<file path="src/rtl/sddr_init_seq.sv">
// sddr_init_seq
// DDR3 power-up initialization sequencer. It sits in front of the PHY
// command inputs and steps through the JEDEC power-up sequence:
//   reset -> CKE -> MR2 -> MR3 -> MR1 -> MR0 -> ZQCL
// When the sequence finishes it raises init_done_o, and the command
// scheduler then takes over the command bus.
//
// Ports:
//   in_ddr_clock_i   DDR clock (the same clock as the PHY command flops)
//   in_ddr_reset_i   asynchronous active-high reset
//   retrain_i        one-cycle pulse that restarts the sequence (only in DONE)
//   ddr_reset_n_o    DDR RESET# to the PHY
//   phy_reset_n_o    PHY reset
//   ctl_*_o          command pins: cke, cs_n, ras_n, cas_n, we_n, odt,
//                    addr, ba
//   init_done_o      high once initialization is complete
//   busy_o           inverse of init_done_o
module sddr_init_seq #(
  parameter int BANK_BITS = 3,
  parameter int ROW_BITS  = 13,
  parameter int DATA_BITS = 16,
  parameter int T_RESET   = 100000,
  parameter int T_CKE     = 250000,
  parameter int T_XPR     = 64,
  parameter int T_MRD     = 4,
  parameter int T_MOD     = 12,
  parameter int T_ZQINIT  = 512,
  localparam int AW = ROW_BITS + $clog2(DATA_BITS / 8),
  parameter logic [AW-1:0] MR0_VAL = '0,
  parameter logic [AW-1:0] MR1_VAL = '0,
  parameter logic [AW-1:0] MR2_VAL = '0,
  parameter logic [AW-1:0] MR3_VAL = '0
) (
  input  logic                 in_ddr_clock_i,
  input  logic                 in_ddr_reset_i,
  input  logic                 retrain_i,
  output logic                 ddr_reset_n_o,
  output logic                 phy_reset_n_o,
  output logic                 ctl_cke_o,
  output logic                 ctl_cs_n_o,
  output logic                 ctl_ras_n_o,
  output logic                 ctl_cas_n_o,
  output logic                 ctl_we_n_o,
  output logic                 ctl_odt_o,
  output logic [AW-1:0]        ctl_addr_o,
  output logic [BANK_BITS-1:0] ctl_ba_o,
  output logic                 init_done_o,
  output logic                 busy_o
);

  function automatic int max2(input int a, input int b);
    return (a > b) ? a : b;
  endfunction

  localparam int T_MAX = max2(max2(max2(T_RESET, T_CKE), max2(T_XPR, T_MRD)),
                              max2(T_MOD, T_ZQINIT));
  localparam int CW = (T_MAX > 1) ? $clog2(T_MAX) : 1;

  typedef enum logic [3:0] {
    S_RESET_WAIT, S_CKE_WAIT, S_XPR_WAIT, S_MRS2, S_MRS3,
    S_MRS1, S_MRS0, S_ZQCL, S_DONE
  } state_t;

  // Value loaded into the counter on entry to each state. A state lasts
  // exactly T cycles because it is left when the counter reaches zero.
  function automatic logic [CW-1:0] load_of(input state_t s);
    case (s)
      S_RESET_WAIT: return CW'(T_RESET - 1);
      S_CKE_WAIT:   return CW'(T_CKE - 1);
      S_XPR_WAIT:   return CW'(T_XPR - 1);
      S_MRS2,
      S_MRS3,
      S_MRS1:       return CW'(T_MRD - 1);
      S_MRS0:       return CW'(T_MOD - 1);
      S_ZQCL:       return CW'(T_ZQINIT - 1);
      default:      return '0;
    endcase
  endfunction

  state_t state_q, state_d, state_next;
  logic [CW-1:0] cnt_q, cnt_d;

  always_ff @(posedge in_ddr_clock_i or posedge in_ddr_reset_i) begin
    if (in_ddr_reset_i) begin
      state_q <= S_RESET_WAIT;
      cnt_q   <= CW'(T_RESET - 1);
    end else begin
      state_q <= state_d;
      cnt_q   <= cnt_d;
    end
  end

  always_comb begin
    state_d    = state_q;
    cnt_d      = cnt_q;
    state_next = state_q;
    case (state_q)
      S_RESET_WAIT: state_next = S_CKE_WAIT;
      S_CKE_WAIT:   state_next = S_XPR_WAIT;
      S_XPR_WAIT:   state_next = S_MRS2;
      S_MRS2:       state_next = S_MRS3;
      S_MRS3:       state_next = S_MRS1;
      S_MRS1:       state_next = S_MRS0;
      S_MRS0:       state_next = S_ZQCL;
      S_ZQCL:       state_next = S_DONE;
      default:      state_next = S_DONE;
    endcase
    if (state_q == S_DONE) begin
      if (retrain_i) begin
        state_d = S_RESET_WAIT;
        cnt_d   = load_of(S_RESET_WAIT);
      end
    end else if (cnt_q == '0) begin
      state_d = state_next;
      cnt_d   = load_of(state_next);
    end else begin
      cnt_d = cnt_q - 1'b1;
    end
  end

  // Output decode from the current state. The decoded values are registered
  // one cycle later, so the pins follow the state register by one edge.
  logic                 first_cyc;
  logic                 ddr_rst_n_d, phy_rst_n_d, cke_d, cs_n_d, ras_n_d;
  logic                 cas_n_d, we_n_d, done_d;
  logic [AW-1:0]        addr_d;
  logic [BANK_BITS-1:0] ba_d;

  always_comb begin
    ddr_rst_n_d = 1'b1;
    phy_rst_n_d = 1'b1;
    cke_d       = 1'b1;
    cs_n_d      = 1'b0;   // NOP by default
    ras_n_d     = 1'b1;
    cas_n_d     = 1'b1;
    we_n_d      = 1'b1;
    addr_d      = '0;
    ba_d        = '0;
    done_d      = 1'b0;
    // The counter still holds its load value only in the first cycle of
    // the state. This also holds when T=1.
    first_cyc   = (cnt_q == load_of(state_q));
    case (state_q)
      S_RESET_WAIT: begin
        ddr_rst_n_d = 1'b0;
        phy_rst_n_d = 1'b0;
        cke_d       = 1'b0;
        cs_n_d      = 1'b1;
      end
      S_CKE_WAIT: begin
        cke_d  = 1'b0;
        cs_n_d = 1'b1;
      end
      S_MRS2, S_MRS3, S_MRS1, S_MRS0: begin
        if (first_cyc) begin
          ras_n_d = 1'b0;
          cas_n_d = 1'b0;
          we_n_d  = 1'b0;
          case (state_q)
            S_MRS2:  begin ba_d = BANK_BITS'(2); addr_d = MR2_VAL; end
            S_MRS3:  begin ba_d = BANK_BITS'(3); addr_d = MR3_VAL; end
            S_MRS1:  begin ba_d = BANK_BITS'(1); addr_d = MR1_VAL; end
            default: begin ba_d = BANK_BITS'(0); addr_d = MR0_VAL; end
          endcase
        end
      end
      S_ZQCL: begin
        if (first_cyc) begin
          we_n_d     = 1'b0;
          addr_d[10] = 1'b1;   // A10=1 selects the long calibration (ZQCL)
        end
      end
      S_DONE:  done_d = 1'b1;
      default: ;
    endcase
  end

  always_ff @(posedge in_ddr_clock_i or posedge in_ddr_reset_i) begin
    if (in_ddr_reset_i) begin
      ddr_reset_n_o <= 1'b0;
      phy_reset_n_o <= 1'b0;
      ctl_cke_o     <= 1'b0;
      ctl_cs_n_o    <= 1'b1;
      ctl_ras_n_o   <= 1'b1;
      ctl_cas_n_o   <= 1'b1;
      ctl_we_n_o    <= 1'b1;
      ctl_addr_o    <= '0;
      ctl_ba_o      <= '0;
      init_done_o   <= 1'b0;
      busy_o        <= 1'b1;
    end else begin
      ddr_reset_n_o <= ddr_rst_n_d;
      phy_reset_n_o <= phy_rst_n_d;
      ctl_cke_o     <= cke_d;
      ctl_cs_n_o    <= cs_n_d;
      ctl_ras_n_o   <= ras_n_d;
      ctl_cas_n_o   <= cas_n_d;
      ctl_we_n_o    <= we_n_d;
      ctl_addr_o    <= addr_d;
      ctl_ba_o      <= ba_d;
      init_done_o   <= done_d;
      busy_o        <= ~done_d;
    end
  end

  // ODT is never used during initialization.
  assign ctl_odt_o = 1'b0;

endmodule

</file>
<file path="config.mk">
export PLATFORM = ihp-sg13g2
export DESIGN_NAME = sddr_init_seq
export DESIGN_NICKNAME = d
export VERILOG_FILES = /design/src/rtl/sddr_init_seq.sv
export SDC_FILE = /design/constraint.sdc
export NUM_CORES = 1
export LEC_CHECK = 0
export ABC_AREA = 1
export CAP_MARGIN = 20
export CORE_UTILIZATION = 50
export CTS_CLUSTER_SIZE = 8
export DETAILED_ROUTE_END_ITERATION = 10
export DONT_BUFFER_PORTS = 1
export GPL_TIMING_DRIVEN = 0
export PLACE_DENSITY = 0.74
export RECOVER_POWER = 25
export SYNTH_ARGS = -nofsm -noshare
export SYNTH_HDL_FRONTEND = slang
export SYNTH_SLANG_ARGS = --single-unit
</file>
<file path="constraint.sdc">
create_clock -name in_ddr_clock_i -period 1.7 [get_ports in_ddr_clock_i]
set_input_delay 0.34 -clock in_ddr_clock_i [delete_from_list [all_inputs] [get_ports in_ddr_clock_i]]
set_output_delay 0.34 -clock in_ddr_clock_i [all_outputs]
set_load 0.03 [all_outputs]
</file>
## After elaboration in Yosys (flattened, before gate mapping)

Memories as Yosys holds them, arrays and structs flattened.
Cells that the tools add are included.

| word-level totals | value |
|---|---|
| memory bits (read-only) | 256 |
| register bits | 33 |
| input bits | 3 |
| output and inout port bits | 27 |
| memories | 3 |

Memories:

| memory | words | bits a word | read ports | clocked after memory_dff | write ports | line | source |
|---|---|---|---|---|---|---|---|
| (no name shown) | 8 | 14 | 1 | 0 | 0 | 67 | `case (s)` |
| (no name shown) | 8 | 14 | 1 | 0 | 0 | 67 |  |
| (no name shown) | 8 | 4 | 1 | 0 | 0 | 97 | `case (state_q)` |

| operators by class | value |
|---|---|
| bitwise gates (word level) | 1 |
| reduce and logical (&&, ||, !) cells | 7 |
| multiplexer cells | 21 |
| eq/ne operators | 9 |
| $add $sub $neg | 1 |

Operators with widths:

| cell | count |
|---|---|
| 18-bit two-way mux | 5 |
| 18-bit equality test | 1 |
| 18-bit logical NOT | 1 |
| 18-bit by 1-bit subtractor with 18-bit output, second input constant | 1 |
| 4-bit by 3-bit equality test with 1-bit output, second input constant | 4 |
| 4-bit two-way mux | 4 |
| 1-bit two-way mux | 9 |
| 2-bit one-hot mux with 3 select lines | 1 |
| 5-bit OR reduction | 1 |
| 4-bit by 1-bit equality test with 1-bit output, second input constant | 1 |
| 4-bit by 2-bit equality test with 1-bit output, second input constant | 1 |
| 4-bit equality test, second input constant | 1 |
| 4-bit logical NOT | 1 |
| 2-bit two-way mux | 2 |
| 4-bit OR reduction | 1 |
| 2-bit != test, second input constant | 1 |
| 2-bit AND reduction | 1 |
| 2-bit nonzero test | 1 |
| 2-bit OR reduction | 1 |
| 1-bit NOT | 1 |

## Logic depth before layout (Yosys ltp)

An unclocked memory read counts as a cell.

| logic depth | value |
|---|---|
| depth in word-level cells | 6 |
| mapped depth | 12 |
| gate-level depth less buffers | 11 |

## Worst setup path before layout

OpenSTA, ideal clock, no wires.

| path | value |
|---|---|
| path type | register -> register |
| start point | register cnt_q[0] |
| end point | register state_q[0] |
| path buffers | 1 |
| cell stages (with the launch flop) | 12 |
| data arrival time | 1426 ps |
| required time | 1582 ps |
| setup slack | 156 ps |
| cell sequence | dfrbpq_1 > nand2_2 > nor3_2 > nand4_1 > nor3_2 > nand4_1 > nor3_2 > nand3_1 > buf_4 > nand2_2 > nand3_1 > nand2_1 |

| on the way | value |
|---|---|
| longest elaborated chain between the ends | 3 |

RTL lines:

| what | line | source |
|---|---|---|
| from (decl) | 81 | `logic [CW-1:0] cnt_q, cnt_d;` |
| from (signal assigned) | 86 | `cnt_q <= CW'(T_RESET - 1);` |
| from (signal assigned) | 89 | `cnt_q <= cnt_d;` |
| 18-bit logical NOT | 113 | `end else if (cnt_q == '0) begin` |
| 2-bit nonzero test (no source line) | -- |  |
| 2-bit AND reduction (no source line) | -- |  |
| to (signal assigned) | 88 | `state_q <= state_d;` |
| to (decl) | 80 | `state_t state_q, state_d, state_next;` |

Every way passes these cells.
A chain may end at the register's enable or synchronous reset.

## Worst setup path after layout

| path | value |
|---|---|
| start point | register cnt_q[1] |
| end point | register state_q[2] |

Same word-level chain as after synthesis.

==> results.yml <==
global_route:
  grt_max_degree: 9
  overflow: 0
  grt_pass1_vias: 1932
  grt_first_pass_wirelength_um: 11100
  gr-usage-all-layers: 0.0706
  antenna_found_initial: 0
yosys:
  syn_inst: 274
  synth.area.top_cells: "dfrbpq_1 43%, nand2_1 13%, nand3_1 6.0%"
  syn_area_sq_um: 3610
  synth.most_common_cell: "nand2_1"
  synth_common_cells: "66 x nand2_1, 36 x inv_1, 32 x dfrbpq_1"
  synth_area_per_cell_sq_um: 13.2
  ys_types: 25
  synth_area_leader_cell: "dfrbpq_1"
  yosysTopAreaCellShare: 0.435
  synth_warnings: 1
  synth_flop_cell: "dfrbpq_1"
  ys_ff_latch: 32
  seq_area_frac_synth: 0.435
placed_design:
  place.port_buffers: 0
  hpwlAfterDp_um: 4990
  routabilityCongestion: 0.519
  placed_cell_area_sq_um: 3780
sta:
  min_period_over_period: 0.980
  grt_setup_unrepaired: "true"
  drv_fanout: 0
  hold_viol: 0
  fmax_ghz: 0.600
  setup_violations: 0
  worst_pin_slew_ps: 262
  slew_viol_final: 0
  fin_crit_ps: 1670
  slew_headroom: 0.895
  finClkSkew_ps: 2.96
  whs_ps: 293
cts:
  cts_buffer_depth: 2
  numCtsBuffers: 9
  root_buffer: "buf_4"
  cts_tree: "done"
  clk-insertion-delay-late_ps: 230
  htree_levels: 3
  cts_hold_buf: 0
  clkTransAtPathRegs_ps: 40
  cts.sinks: 32
detailed_routing:
  drcViolationCount: 0
  drt_first_pass_iters: 4
  route.metal3.wl_um: 3150
  wl_per_cell_um: 20.7
  maxUsedRoutingLayer: "Metal5"
  ant_nets: 0
  drt_iter0_markers: 95
  dr_wl_metal4_um: 409
  wl_metal2_um: 3510
  avgViaCountPerCell: 5.71
  num_vias: 1957
  totalWireLength_um: 7090
floorplan:
  rows: 22
  io_pins: 30
  tap_cells: 0
  die_area_sq_um: 14400
  start_util: 0.513
  die_h_um: 120
  die_w_um: 120
  core-area_sq_um: 7030
job:
  drv_cap: 0
worst_setup_path:
  rr_endpoint: "state_q[2]"
  end_kind: "flop"
  rrSetupSlack_ps: 30
  arrival_ps: 1780
  startpoint_type: "flop"
  required_ps: 1810
  critical_path_class: "reg2reg"
  critPathMaxFanout: 8
  r2r_cells: 11
  r2r-start: "cnt_q[1]"
min_path:
  holdPathEnd: "cnt_q[0]"
  whs_path_depth: 3
  min-delay-start: "retrain_i"
  min_path_type: "in2reg"
final_layout:
  final_util: 0.607
  nNetsFinal: 348
  drive_gt1_frac: 0.137
  n_antenna_cell: 0
  area_growth_pct: 18.4
  fin_area_sq_um: 4270
power_and_ir_drop:
  p_per_area_nw_per_um2: 321
  ir_worst_vdd_mv: 4.59
  leakage_nw: 193
  design_power_total_mw: 1.37
run_status:
  status: "finished, final reports clean"
[timing repair]
item	4_1_cts	5_1_grt
setup buffers	28	13
endpoints found under the hold margin	0	0
setup endpoints to repair	24	27
gates resized for setup	5	19
pin swaps	9	22
[cell type report]
cell class	instances	area (sq um)
inverters	37	216
clock buffers	9	131
repair buffers	46	363
plain buffers	22	174
flip-flops and latches	32	1570
multi-input cells	182	1700
fillers	375	2760
tie cells	15	109
[metrics by stage]
stage	std cells	setup TNS, ps	setup slack [ps]
final	343	0	33.9
after global routing	343	-1110	-80.7
after CTS	334	0	0.0648
after detailed placement	298	-3250	-245
after global placement	288	-2360	-214
after floorplan	288	0	156
[where the power goes]
group | internal, mW | total [mW] | switching (mW)
logic | 0.00761 | 0.0401 | 0.0325
registers | 0.973 | 0.973 | 0
clock network | 0.193 | 0.358 | 0.166
[worst max-delay path, stage by stage, from the launching register on]
cell	delay, ps
dfrbpq_2	210
nand2_2	70
nor3_2	140
nand4_1	180
nor3_2	180
nand4_1	160
nor3_2	150
nand3_1	100
buf_4	120
nand2_2	80
nand3_1	100
nand2_1	50
[metal layers]
layer | global-route usage | vias up
Metal1 | - | 1018
Metal2 | 0.175 | 860
Metal3 | 0.113 | 73
Metal4 | 0.00133 | 6
Metal5 | 0 | -
[cells by family (layout without fill, tap and decap cells)]
group	Yosys count	after routing	synth area share
AND/OR/NAND/NOR	143	143	0.339
buffers and inverters	59	114	0.105
flip-flops	32	32	0.435
AO/OA/AOI/OAI	28	28	0.0750
XOR/XNOR	11	11	0.0443
other	1	15	0.00201
[state kept, by name, summed over array words and instances, names as in the netlist]
| name | count |
|---|---|
| state_q | 4 |
| ctl_cke_o | 1 |
| ctl_ba_o | 2 |
| ctl_cs_n_o | 1 |
| ctl_cas_n_o | 1 |
| ctl_addr_o | 1 |
| init_done_o | 1 |
| busy_o | 1 |
| ctl_we_n_o | 1 |
| cnt_q | 18 |
| phy_reset_n_o | 1 |
[layout by cell type, fill, tap and decap left out]
cell / synthesis / layout
nor2_2: 1 / 5
a21oi_2: 0 / 3
buf_4: 2 / 11
nor3_2: 7 / 7
buf_2: 0 / 7
a21o_1: 2 / 2
and3_1: 1 / 1
nand2_1: 66 / 64
nor2b_1: 1 / 1
tielo: 1 / 15
buf_1: 20 / 58
inv_2: 1 / 2
nor3_1: 4 / 4
nor2_1: 21 / 17
nand4_1: 9 / 9
xor2_1: 1 / 1
nand3_1: 24 / 24
dfrbpq_2: 0 / 3
o21ai_1: 13 / 13
dfrbpq_1: 32 / 29
a221oi_1: 1 / 1
nand2_2: 3 / 5
nor4_2: 0 / 1
a22oi_1: 2 / 2
inv_1: 36 / 33
nor4_1: 3 / 2
inv_4: 0 / 2
xnor2_1: 10 / 10
nand2b_1: 3 / 3
buf_8: 0 / 1
a21oi_1: 10 / 7
[how the worst max path moves through the flow]
| stage | slack [ps] | start | end |
|---|---|---|---|
| 2_1_floorplan | 160 | cnt_q[0] | state_q[0] |
| 3_3_place_gp | -210 | cnt_q[0] | state_q[3] |
| 4_1_cts | 0.06 | state_q[3] | cnt_q[13] |
| 5_1_grt | -80 | cnt_q[0] | state_q[2] |
| 6_report | 30 | cnt_q[1] | state_q[2] |
| 3_5_place_dp | -240 | state_q[3] | ctl_ba_o[0] |
Power figures use the tool's default switching activity.
